### src/rtl/bf_bus_arbiter.sv
// bf_bus_arbiter: two-master arbiter/sequencer for the shared 8-bit
// multiplexed external memory bus (address and data on the same pins).
//
// Ports:
//   clk, rst        clock, synchronous active-high reset
//   ena             gates new grants in IDLE only
//   m0_* / m1_*     req/we/addr/wdata in, ack pulse + registered rdata out
//                   (m0 = core load/store, m1 = host/loader)
//   bus_din         bus input path (sampled on the last turnaround cycle)
//   bus_dout/bus_oe bus output path and all-ones/all-zeros output enable
//   bus_addr        address-phase strobe
//   bus_write       write strobe (also asserted in the address phase)
//   busy            high whenever a transaction is in flight
//   gnt_id          master owning the current or most recent transaction
module bf_bus_arbiter #(
    parameter int DATA_W      = 8,
    parameter int WAIT_CYCLES = 1   // 1..7 turnaround cycles
) (
    input  logic              clk,
    input  logic              rst,
    input  logic              ena,
    input  logic              m0_req,
    input  logic              m0_we,
    input  logic [DATA_W-1:0] m0_addr,
    input  logic [DATA_W-1:0] m0_wdata,
    output logic              m0_ack,
    output logic [DATA_W-1:0] m0_rdata,
    input  logic              m1_req,
    input  logic              m1_we,
    input  logic [DATA_W-1:0] m1_addr,
    input  logic [DATA_W-1:0] m1_wdata,
    output logic              m1_ack,
    output logic [DATA_W-1:0] m1_rdata,
    input  logic [DATA_W-1:0] bus_din,
    output logic [DATA_W-1:0] bus_dout,
    output logic [DATA_W-1:0] bus_oe,
    output logic              bus_addr,
    output logic              bus_write,
    output logic              busy,
    output logic              gnt_id
);

    typedef struct packed {
        logic              we;
        logic [DATA_W-1:0] addr;
        logic [DATA_W-1:0] wdata;
    } req_t;

    typedef enum logic [2:0] {S_IDLE, S_ADDR, S_WDATA, S_TURN, S_DONE} state_t;

    localparam logic [2:0] TURN_INIT = 3'(WAIT_CYCLES - 1);

    state_t          state, state_nxt;
    logic [2:0]      turn_cnt;
    req_t            lat;          // winner's request, frozen until DONE
    req_t [1:0]      mreq;
    logic [1:0]      req_vec;
    logic            last_grant;
    logic            gnt_q;
    logic            gnt_vld;
    logic            gnt_sel;
    logic            oe_all;
    logic            turn_last;

    assign req_vec = {m1_req, m0_req};
    assign mreq[0] = {m0_we, m0_addr, m0_wdata};
    assign mreq[1] = {m1_we, m1_addr, m1_wdata};

    // Round-robin: a lone requester wins; on a tie the one not granted last wins.
    always_comb begin
        gnt_vld = ena && (req_vec != 2'b00);
        gnt_sel = (&req_vec) ? ~last_grant : req_vec[1];
    end

    assign turn_last = (state == S_TURN) && (turn_cnt == 3'd0);

    // State register
    always_ff @(posedge clk) begin
        if (rst) state <= S_IDLE;
        else     state <= state_nxt;
    end

    // Next-state logic
    always_comb begin
        state_nxt = state;
        unique case (state)
            S_IDLE:  if (gnt_vld) state_nxt = S_ADDR;
            S_ADDR:  state_nxt = lat.we ? S_WDATA : S_TURN;
            S_WDATA: state_nxt = S_DONE;
            S_TURN:  if (turn_cnt == 3'd0) state_nxt = S_DONE;
            S_DONE:  state_nxt = S_IDLE;
            default: state_nxt = S_IDLE;
        endcase
    end

    // Datapath: request latch, grant history, turnaround counter, read data
    always_ff @(posedge clk) begin
        if (rst) begin
            lat        <= '0;
            last_grant <= 1'b1;   // makes m0 win the first tie
            gnt_q      <= 1'b0;
            turn_cnt   <= 3'd0;
            m0_rdata   <= '0;
            m1_rdata   <= '0;
        end else begin
            if (state == S_IDLE && gnt_vld) begin
                lat        <= mreq[gnt_sel];
                gnt_q      <= gnt_sel;
                last_grant <= gnt_sel;
            end
            if (state == S_ADDR)
                turn_cnt <= TURN_INIT;
            else if (state == S_TURN && turn_cnt != 3'd0)
                turn_cnt <= turn_cnt - 3'd1;
            // Only the granted master's read data ever changes.
            if (turn_last) begin
                if (gnt_q) m1_rdata <= bus_din;
                else       m0_rdata <= bus_din;
            end
        end
    end

    // Output logic: bus driven only in ADDR/WDATA, dout forced to 0 otherwise
    always_comb begin
        bus_addr  = 1'b0;
        bus_write = 1'b0;
        oe_all    = 1'b0;
        bus_dout  = '0;
        m0_ack    = 1'b0;
        m1_ack    = 1'b0;
        unique case (state)
            S_ADDR: begin
                bus_addr  = 1'b1;
                bus_write = 1'b1;
                oe_all    = 1'b1;
                bus_dout  = lat.addr;
            end
            S_WDATA: begin
                bus_write = 1'b1;
                oe_all    = 1'b1;
                bus_dout  = lat.wdata;
            end
            S_DONE: begin
                m0_ack = ~gnt_q;
                m1_ack = gnt_q;
            end
            default: ;
        endcase
    end

    assign bus_oe = {DATA_W{oe_all}};
    assign busy   = (state != S_IDLE);
    assign gnt_id = gnt_q;

endmodule
### config.mk
export PLATFORM = asap7
export DESIGN_NAME = bf_bus_arbiter
export DESIGN_NICKNAME = d
export VERILOG_FILES = /design/src/rtl/bf_bus_arbiter.sv
export SDC_FILE = /design/constraint.sdc
export NUM_CORES = 1
export LEC_CHECK = 0
export BUFFER_PORTS_ARGS = -buffer_cell BUFx2_ASAP7_75t_R
export CAP_MARGIN = 20
export CORE_MARGIN = 1
export CORE_UTILIZATION = 55
export CORNER = TC
export DETAILED_ROUTE_END_ITERATION = 16
export PLACE_DENSITY = 0.89
export SLEW_MARGIN = 20
export SYNTH_ARGS = -nofsm -noshare
export SYNTH_HDL_FRONTEND = slang
export SYNTH_SLANG_ARGS = --single-unit
### constraint.sdc
# times in ps, capacitances in fF
create_clock -name clk -period 430 [get_ports clk]
set_input_delay 21.5 -clock clk [delete_from_list [all_inputs] [get_ports clk]]
set_output_delay 21.5 -clock clk [all_outputs]
set_load 10 [all_outputs]
======== Word level (Yosys, flattened, before mapping) ========
Cells that the tools add are included.
storage, ports and cells
  bits in registers ....................... 41
  bits of input ports ..................... 47
  output and inout bits ................... 38
  word-level logic and storage cells ...... 46
operators by class
  add/sub/neg operators ................... 1
  order comparisons ....................... 1
  eq/ne operators ......................... 6
  mux-type cells .......................... 12
  bitwise gates (word level) .............. 2
  reductions and logical operators ........ 15
operators with widths
  cell                                                                          number
  17-bit 2-to-1 mux                                                             2
  8-bit one-hot mux with 2 select lines                                         1
  3-bit one-hot mux with 4 select lines                                         1
  2-bit AND reduction                                                           4
  3-bit by 2-bit equality test with 1-bit output, second input constant         2
  3-bit logical NOT                                                             2
  1-bit 2-to-1 mux                                                              6
  3-bit 2-to-1 mux                                                              2
  3-bit nonzero test                                                            2
  1-bit logical AND                                                             4
  2-bit OR reduction                                                            2
  3-bit by 1-bit equality test with 1-bit output, second input constant         1
  3-bit equality test, second input constant                                    1
  3-bit by 1-bit subtractor with 3-bit output, second input constant            1
  1-bit by 2-bit less-than comparator with 1-bit output, second input constant  1
  2-bit by 1-bit inequality test with 1-bit output, second input constant       1
  2-bit inequality test, second input constant                                  1
  1-bit inverter                                                                2
  2-bit nonzero test                                                            1

======== Depth between registers and ports, before layout ========
Gate-level depths: netlist of run 1.
  word-level depth ........................ 4
  mapped depth ............................ 7
  mapped depth without buffers ............ 4

======== Worst setup path after synthesis of run 1 ========
No wires, ideal clock.
  kind .................................... reg-to-output
  from .................................... register state[1]
  to ...................................... output bus_oe[0]
  data arrival time ....................... 301.1 ps
  data required time ...................... 408.5 ps
  slack ................................... 107.4 ps
  stages on the path, launching flop included .. 7
  path buffers ............................ 3
  cell sequence ........................... DFFHQNx1 -> BUFx3 -> INVx1 -> OR3x1 -> BUFx2 -> NAND2x1 -> BUFx2
on the way
  cells in the longest elaborated chain, start to end .. 3
  elaborated cells on any way between the ends .. 4
  classes of those cells .................. eq/ne: 2; mux: 1; reduce/logical: 1
ends and longest elaborated chain
  item                                                                                                              line  RTL
  start, declared                                                                                                   53    state_t state, state_nxt;
  start signal, assigned                                                                                            80    else state <= state_nxt;
  3-bit by 1-bit equality test with 1-bit output or 3-bit by 2-bit equality test with 1-bit output (tied branches)  n/a
  2-bit OR reduction (no source line) *                                                                             n/a
  1-bit 2-to-1 mux *                                                                                                n/a
  end, declared                                                                                                     36    output logic [DATA_W-1:0] bus_oe,
Mark *: on every way between the ends. The rest lies on a longest branch, timed or not.

======== Final worst setup path of run 1 ========
  from .................................... register state[0]
  to ...................................... output bus_oe[1]
on the way
  cells in the longest elaborated chain, start to end .. 3
  elaborated cells on any way between the ends .. 4
  classes of those cells .................. eq/ne: 2; mux: 1; reduce/logical: 1
ends and longest elaborated chain
  item                                                                                                              line  RTL
  3-bit by 1-bit equality test with 1-bit output or 3-bit by 2-bit equality test with 1-bit output (tied branches)  131   unique case (state)
  2-bit OR reduction (no source line) *                                                                             n/a
  1-bit 2-to-1 mux *                                                                                                131
Marked as above.

==> qor.txt, run 1 <==
Synth Warn #: 1
placed cell area: 35.84 um2
top routing layer in use: M5
clock skew: 3.938 ps
Post-CTS Setup Bufs: 0
Initial Utilization: 56.69%
MaxCap Viol Count: 0
Slew @ Worst Pin: 195.9 ps
Post-Syn Area per Cell: 0.1296 um2
placed insts: 350
Crit Path Max Fanout: 10
syn nets: 283
input/output buffers: 84
asr flop ratio synth: 0%
Post-Route Utilization: 68.83%
Post-Syn Area: 30.57 um2
Vias: 2,305
final hold violation count: 0
top area cells in the synthesized netlist: DFFHQNx1 39%, OA211x2 14%, NAND2x1 10%
non-filler cells, final: 367
largest net degree at the start of global routing: 37
Crit Path Class: reg -> out
P&R area growth vs syn: 21.41%
Die Wd: 9.455 um
CTS clk-pin slew, worst paths: 34 ps
DRT antenna net count: 0
commonest non-fill, non-tap cell in the layout: BUFx2
unrepaired setup endpoints after global routing: false
dpl hpwl: 449.4 um
DRC viols: 0
final worst path period need: 352.4 ps
# diodes: 0
CTS Buffer Depth: 2
I/O pin cnt: 85
LEAKAGE: 33.45 nW
largest area contributor in the netlist: DFFHQNx1
Max Freq: 2837 MHz
slew margin rel.: 38.79%
number of vias per cell: 6.281
CTS Sinks: 41
core outline area: 53.93 um2
required time of the critical path: 409 ps
Die ar.: 89.40 um2
drt first pass iters: 4
GRT Util Overall: 8.498%
vias in the first global route: 2,283
area share of the largest cell type after synthesis: 39.10%
Crit-path slowest cell: DFFHQNx1
Finish-stage setup viols: 0
most frequent cells in the layout: 100 x BUFx2, 41 x DFFHQNx1, 37 x OA211x2
Clk Tree Root Cell: BUFx2
final estimated routing congestion in global placement: 0.5154
max-slew violations: 0
Critical Path AT: 331 ps
Main synth FF type: DFFHQNx1
max incr delay on CP: 86 ps
Synth cell types: 28
Design Area, Final: 37.12 um2
setup tns final: 0 ps
CTS tree: built
latest clock arrival within the worst-skew pair: 52 ps
critical path's top delay family: simple AND/OR/NAND/NOR gates
status: finished clean
cells after synthesis: 236
Worst Path Buf+Inv: 2
die extent in y: 9.455 um
power per cell area: 7663 nW/um2
final period utilization: 81.96%
initial drt markers: 46
GRT overflow: 0
row count: 27
M4 wire length: 86 um
TritonCTS buffer count: 5
wire length on M2: 202 um
share of layout cells above drive strength 1: 52.72%
WL per Instance: 1.627 um
final net count: 360
register area share after synthesis: 39.10%
first-pass GRT wire length: 983 um
startpoint class of the critical path: register
crit path cell chain: INVx1 > OR3x1 > NAND2x1 > BUFx2
Hold Crit Class: in -> reg
drt total wl: 597 um
htree depth: 2
VDD IR-drop max: 0.001655 V
M3 WL: 273 um
Yosys reg bits: 41
Crit. End Element: primary output
-- cell usage after synthesis, types with 2 or more instances --
master and count:
DFFHQNx1 41, OA211x2 37, NAND2x1 36, INVx1 26, AO21x1 19, AND2x2 17
BUFx2 15, OAI22x1 8, BUFx3 4, AND4x1 3, AOI21x1 3, BUFx6f 3
OA21x2 3, OR3x1 3, AND3x1 2, BUFx12f 2, OAI21x1 2, OR5x1 2
-- area by class of cell --
class                   instances  area (um2)
flip-flops and latches         41       11.96
well taps                      54       1.575
multi-input cells             143       14.90
repair buffers                 95       6.940
fillers                       298       16.81
clock buffers                   7      0.5540
inverters                      27       1.196
-- worst paths after layout --
check                           slack (ps)                      from                  endpoint  cells past startpoint
worst max-delay path                    78     state[0]$_SDFFE_PP0P_                 bus_oe[1]                      4
worst min-delay path                     4                       ena     state[0]$_SDFFE_PP0P_                      4
worst max register to register         148  turn_cnt[0]$_SDFFE_PP0P_  m1_rdata[1]$_SDFFE_PP0P_                      4
worst min register to register          72     state[2]$_SDFFE_PP0P_     state[2]$_SDFFE_PP0P_                      1
-- tightest hold or removal path: stages --
cell and delay [ps]:
BUFx2 17, OAI21x1 7, AO221x1 24, INVx1 6
-- per-stage QoR --
stage | total power [mW] | worst slack [ps] | hold WS [ps]
4_1_cts | 0.2851 | 77.38 | 3.397
3_3_place_gp | 0.2345 | 144.3 | 39.52
5_1_grt | 0.2918 | 61.14 | 3.973
2_1_floorplan | 0.2212 | 107.4 | 16.21
3_5_place_dp | 0.2356 | 141.4 | 40.54
6_report | 0.2844 | 77.57 | 4.065
-- repair_timing --
item                                   in CTS  in global routing
endpoints found under the hold margin      19                  0
hold buffers                               10                  0
gates resized for setup                     0                  0
-- sequential cells by signal, summed over array words and instances (netlist names) --
signal      flops
m1_rdata        8
lat            17
state           3
gnt_id          1
turn_cnt        3
last_grant      1
m0_rdata        8
-- cell families after synthesis --
family	after synthesis	synth area share (%)
flops	41	39.10
buf+inv	52	12.16
compound gates	73	26.75
simple gates	70	21.98
-- where the power goes --
part / switching [mW] / internal, mW / leakage [nW]
Clock: 0.0343 / 0.0184 / 0.546
Combinational: 0.0631 / 0.0361 / 23.8
Sequential: 0.00806 / 0.124 / 9.10
Total: 0.106 / 0.179 / 33.4
-- layer usage --
metal	up-vias	GRT usage, %
M5	0	3.867
M3	165	16.16
M6	0	0
M4	42	4.949
M1	951	-
M7	-	0
M2	1147	16.83
No activity file was read; power rests on OpenSTA's default activity.
==> run 2, diff against run 1 <==
--- a/config.mk
+++ b/config.mk
@@ -8,10 +8,10 @@
 export BUFFER_PORTS_ARGS = -buffer_cell BUFx2_ASAP7_75t_R
 export CAP_MARGIN = 20
 export CORE_MARGIN = 1
-export CORE_UTILIZATION = 55
+export CORE_UTILIZATION = 51
 export CORNER = TC
 export DETAILED_ROUTE_END_ITERATION = 16
-export PLACE_DENSITY = 0.89
+export PLACE_DENSITY = 0.83
 export SLEW_MARGIN = 20
 export SYNTH_ARGS = -nofsm -noshare
 export SYNTH_HDL_FRONTEND = slang
==> constraint.sdc (replaced) <==
# times in ps, capacitances in fF
create_clock -name clk -period 325 [get_ports clk]
set_input_delay 16.25 -clock clk [delete_from_list [all_inputs] [get_ports clk]]
set_output_delay 16.25 -clock clk [all_outputs]
set_load 10 [all_outputs]
==> run 2 against run 1 <==
Compared with the run above:
- setup slack worse by 64 ps
- sequential share of layout area is 0.99 points lower
- die area grew 6.2%
- via count increased by 2.0%
- clock skew is 2.7 ps higher
- critical path type unchanged
==> qor.txt, run 2 (synthesis results as in run 1) <==
latest clock arrival within the worst-skew pair: 56 ps (+4 ps)
WL per Instance: 1.605 um (-1.4%)
r2r startpoint: turn_cnt[0]$_SDFFE_PP0P_
DRT antenna net count: 0 (unchanged)
Min-Delay Startpoint: m0_req
final worst slack: 13.51 ps (-64.06 ps)
Crit Path Class: reg -> out
drt total wl: 613 um (+2.7%)
Critical Path AT: 295 ps (-36 ps)
CTS Sinks: 41 (unchanged)
commonest non-fill, non-tap cell in the layout: BUFx2
setup tns final: 0 ps (unchanged)
GRT overflow: 0 (unchanged)
DRC viols: 0 (unchanged)
P&R area growth vs syn: 25.42%
input/output buffers: 84 (unchanged)
final net count: 372 (+3.3%)
I/O pin cnt: 85 (unchanged)
CTS clk-pin slew, worst paths: 38 ps (+3 ps)
share of layout cells above drive strength 1: 54.91% (+2.2 points)
Crit Path Max Fanout: 10 (unchanged)
unrepaired setup endpoints after global routing: false
Finish-stage setup viols: 0 (unchanged)
Placement Setup Slack: 51.44 ps (-89.97 ps)
vias in the first global route: 2,253 (-1.3%)
final worst path period need: 311.5 ps
startpoint class of the critical path: register
row count: 28 (+3.7%)
MaxCap Viol Count: 0 (unchanged)
VDD IR-drop max: 0.002466 V (+49%)
Initial Utilization: 52.74% (-3.9 points)
biggest regs: lat (17), m0_rdata (8), m1_rdata (8)
LEAKAGE: 35.02 nW (+4.7%)
drt first pass iters: 2 (-2)
final hold violation count: 0 (unchanged)
core outline area: 57.97 um2 (+7.5%)
max-slew violations: 0 (unchanged)
Die ar.: 94.91 um2 (+6.2%)
CTS Buffer Depth: 2 (unchanged)
Slew @ Worst Pin: 132.0 ps (-63.86 ps)
Max Freq: 3210 MHz
htree depth: 2 (unchanged)
Crit. End Element: primary output
clock skew: 6.599 ps (+2.661 ps)
Vias: 2,352 (+2.0%)
first-pass GRT wire length: 1004 um (+2.1%)
final period utilization: 95.84%
final estimated routing congestion in global placement: 0.5109 (-0.87%)
power per cell area: 10,230 nW/um2 (+33%)
Hold Crit Class: in -> reg
slew margin rel.: 58.75% (+20 points)
required time of the critical path: 309 ps (-100 ps)
Clk Tree Root Cell: BUFx2
# diodes: 0 (unchanged)
Largest Register: lat
Die Wd: 9.742 um (+3.0%)
dpl hpwl: 452.9 um (+0.78%)
die extent in y: 9.742 um (+3.0%)
Largest register FFs: 17 (unchanged)
GRT Util Overall: 8.084% (-0.41 points)
most frequent cells in the layout: 107 x BUFx2, 40 x DFFHQNx1, 37 x OA211x2
CTS tree: built
Post-CTS Setup Bufs: 0 (unchanged)
TritonCTS buffer count: 5 (unchanged)
number of vias per cell: 6.157 (-2.0%)
initial drt markers: 29 (-37%)
CP Launch Point: state[0]$_SDFFE_PP0P_
status: finished clean
largest net degree at the start of global routing: 21 (-43%)
[run 2: changes by cell type in the layout (fill, tap and decap cells not counted), sizes merged]
cell	previous run	this run
BUF	102	113
INV	27	29
[run 2: path summary, 6_finish.rpt]
kind,end,slack [ps],depth (start not counted)
worst max-delay path,bus_dout[1],14,5
worst max register to register,m1_rdata[3]$_SDFFE_PP0P_,44,4
worst min-delay path,state[0]$_SDFFE_PP0P_,3,4
worst min register to register,gnt_id$_SDFFE_PP0P_,75,2
[run 2: per-layer routing]
| layer | up-vias | global-route usage [%] | wire, um |
|---|---|---|---|
| M7 | - | 0 | 0 |
| M1 | 976 | - | - |
| M4 | 45 | 4.429 | 70 |
| M6 | 0 | 0 | 0 |
| M5 | 0 | 3.166 | 32 |
| M2 | 1182 | 16.79 | 219 |
| M3 | 149 | 15.24 | 290 |
[run 2: report_power, final]
part / total, mW / switching (mW) / leakage, nW / internal [mW]
clock: 0.0818 / 0.0507 / 0.801 / 0.0311
sequential: 0.175 / 0.0109 / 9.16 / 0.165
combinational: 0.135 / 0.0847 / 25.1 / 0.0504
[run 2: worst max-delay path, cell delays in order, from the launching register on]
cell and delay, ps:
DFFHQNx1 88, INVx1 22, OR3x1 36, BUFx3 32, OAI22x1 19, BUFx2 42
[run 2: final cells by class]
type	count	area (um2)
clock inverters	2	0.1458
repair buffers	107	7.932
fillers	308	19.62
well taps	56	1.633
flip-flops and latches	41	11.97
multi-input cells	143	14.90
clock buffers	6	0.5686
inverters	27	1.196
[run 2: metrics by stage]
stage,total power [mW],util [%],cell area [um2],hold WS [ps],instances
2_1_floorplan,0.2927,-,30.57,10.96,236
3_3_place_gp,0.3129,62.63,36.30,34.38,356
3_5_place_dp,0.3136,62.63,36.30,34.32,356
4_1_cts,0.3921,65.49,37.97,2.041,377
5_1_grt,0.4029,66.15,38.35,0.1711,382
6_report,0.3922,66.15,38.35,2.810,382
[run 2: timing repair]
item                                    in CTS  in global routing
endpoints found under the setup margin       0                  8
resized for setup                            0                  1
hold buffers                                13                  5
hold endpoints to repair                    19                  8
==> run 3, diff against run 2 <==
--- a/config.mk
+++ b/config.mk
@@ -11,6 +11,7 @@
 export CORE_UTILIZATION = 51
 export CORNER = TC
 export DETAILED_ROUTE_END_ITERATION = 16
+export HOLD_SLACK_MARGIN = 3.0
 export PLACE_DENSITY = 0.83
 export SLEW_MARGIN = 20
 export SYNTH_ARGS = -nofsm -noshare
==> run 3 against run 2 <==
Compared with the run above:
- via count grew 5.1%
- clock skew fell by 0.55 ps
- final cell count rose by 6.3%
- highest routed layer unchanged
- global-route usage is 0.051 points higher
- first-iteration DRC count is 24% higher
- non-clock buffer count increased by 24
==> qor.txt, run 3 (synthesis results as in run 1) <==
status: finished clean
Largest Register: lat
non-filler cells, final: 406 (+6.3%)
Slew @ Worst Pin: 131.0 ps (-1.005 ps)
input/output buffers: 84 (unchanged)
max incr delay on CP: 88 ps (about the same)
Clk Tree Root Cell: BUFx2
Crit-path slowest cell: DFFHQNx1
Worst Path Buf+Inv: 3 (unchanged)
R2R Setup Slk: 45 ps (+2 ps)
Vias: 2,473 (+5.1%)
startpoint class of the critical path: register
Largest register FFs: 17 (unchanged)
CTS clk-pin slew, worst paths: 39 ps (about the same)
Hold Crit Class: in -> reg
CTS Sinks: 41 (unchanged)
dpl hpwl: 452.9 um (unchanged)
VDD IR-drop max: 0.002478 V (+0.45%)
placed insts: 356 (unchanged)
final period utilization: 95.81% (about the same)
# diodes: 0 (unchanged)
most frequent cells in the layout: 131 x BUFx2, 40 x DFFHQNx1, 37 x OA211x2
P&R area growth vs syn: 31.14%
max-slew violations: 0 (unchanged)
number of vias per cell: 6.091 (-1.1%)
CTS tree: built
latest clock arrival within the worst-skew pair: 56 ps (about the same)
setup tns final: 0 ps (unchanged)
Die ar.: 94.91 um2 (unchanged)
vias in the first global route: 2,297 (+2.0%)
Critical Path AT: 295 ps (about the same)
final net count: 396 (+6.5%)
power per cell area: 9939 nW/um2 (-2.8%)
Finish-stage setup viols: 0 (unchanged)
initial drt markers: 36 (+24%)
biggest regs: lat (17), m0_rdata (8), m1_rdata (8)
r2r startpoint: turn_cnt[0]$_SDFFE_PP0P_
die extent in y: 9.742 um (unchanged)
MaxCap Viol Count: 0 (unchanged)
LEAKAGE: 36.82 nW (+5.1%)
share of layout cells above drive strength 1: 58.00% (+3.1 points)
final hold violation count: 0 (unchanged)
Crit. End Element: primary output
unrepaired setup endpoints after global routing: false
required time of the critical path: 309 ps (about the same)
CTS Buffer Depth: 2 (unchanged)
crit path cell chain: INVx1 > OR3x1 > BUFx3 > OAI22x1 > BUFx2
row count: 28 (unchanged)
hold slack: 5.142 ps (+2.332 ps)
largest net degree at the start of global routing: 21 (unchanged)
Die Wd: 9.742 um (unchanged)
TritonCTS buffer count: 5 (unchanged)
DRT antenna net count: 0 (unchanged)
WL per Instance: 1.539 um (-4.1%)
I/O pin cnt: 85 (unchanged)
commonest non-fill, non-tap cell in the layout: BUFx2
clock skew: 6.044 ps (-0.5549 ps)
drt total wl: 625 um (+2.0%)
core outline area: 57.97 um2 (unchanged)
slew margin rel.: 59.06% (+0.31 points)
DRC viols: 0 (unchanged)
GRT overflow: 0 (unchanged)
htree depth: 2 (unchanged)
Initial Utilization: 52.74% (unchanged)
drt first pass iters: 4 (+2)
final worst path period need: 311.4 ps (-0.1032 ps)
CP Launch Point: state[0]$_SDFFE_PP0P_
first-pass GRT wire length: 1014 um (+1.0%)
Max Freq: 3211 MHz (about the same)
critical path's top delay family: buffers and inverters
GRT Util Overall: 8.136% (+0.051 points)
Crit Path Max Fanout: 10 (unchanged)
final estimated routing congestion in global placement: 0.5109 (unchanged)
Crit Path Class: reg -> out
Min-Delay Startpoint: m0_wdata[4]
## run 3: changes by cell type in the layout (fill, tap and decap cells not counted), sizes merged
cell  change
BUF      +24
## run 3: what timing repair did
item                       in CTS  in global routing
setup buffers                   0                  0
gates resized for setup         0                  1
setup endpoints to repair       0                  8
hold buffers                   21                 21
hold endpoints to repair       21                 18
## run 3: worst min-delay path, cell delays in order
cell	delay (ps)
BUFx2	15
AO21x1	19
OA211x2	30
## run 3: through the flow
stage          cell area, um2  power, mW  setup slack (ps)  util (%)
2_1_floorplan           30.57     0.2927             7.627         -
3_3_place_gp            36.30     0.3129             55.92     62.63
3_5_place_dp            36.30     0.3136             51.44     62.63
4_1_cts                 38.55     0.3940             4.675     66.50
5_1_grt                 40.10     0.4093             1.276     69.16
6_report                40.10     0.3985             13.62     69.16
## run 3: worst paths after layout
check / to / cells after the start
max: bus_dout[1] / 5
min: lat[4]$_SDFFE_PP0P_ / 3
max reg2reg: m0_rdata[6]$_SDFFE_PP0P_ / 4
min reg2reg: gnt_id$_SDFFE_PP0P_ / 2
## run 3: cell type report
type	count	area, um2
sequential	41	11.97
clock buffer	6	0.5686
multi-input combinational	143	14.90
timing repair buffer	131	9.681
inverter	27	1.196
clock inverter	2	0.1458
tap	56	1.633
fill	300	17.88
## run 3: per-layer routing
layer / GRT usage, % / up-vias / wire length [um]
M3: 15.44 / 168 / 298
M1: - / 1024 / -
M4: 4.429 / 45 / 76
M6: 0 / 0 / 0
M5: 3.078 / 0 / 31
M2: 16.90 / 1236 / 219
M7: 0 / - / 0
## run 3: report_power, final
| group | internal [mW] | switching [mW] |
|---|---|---|
| Clock | 0.0311 | 0.0508 |
| Combinational | 0.0550 | 0.0862 |
| Sequential | 0.165 | 0.0109 |
| Total | 0.251 | 0.148 |
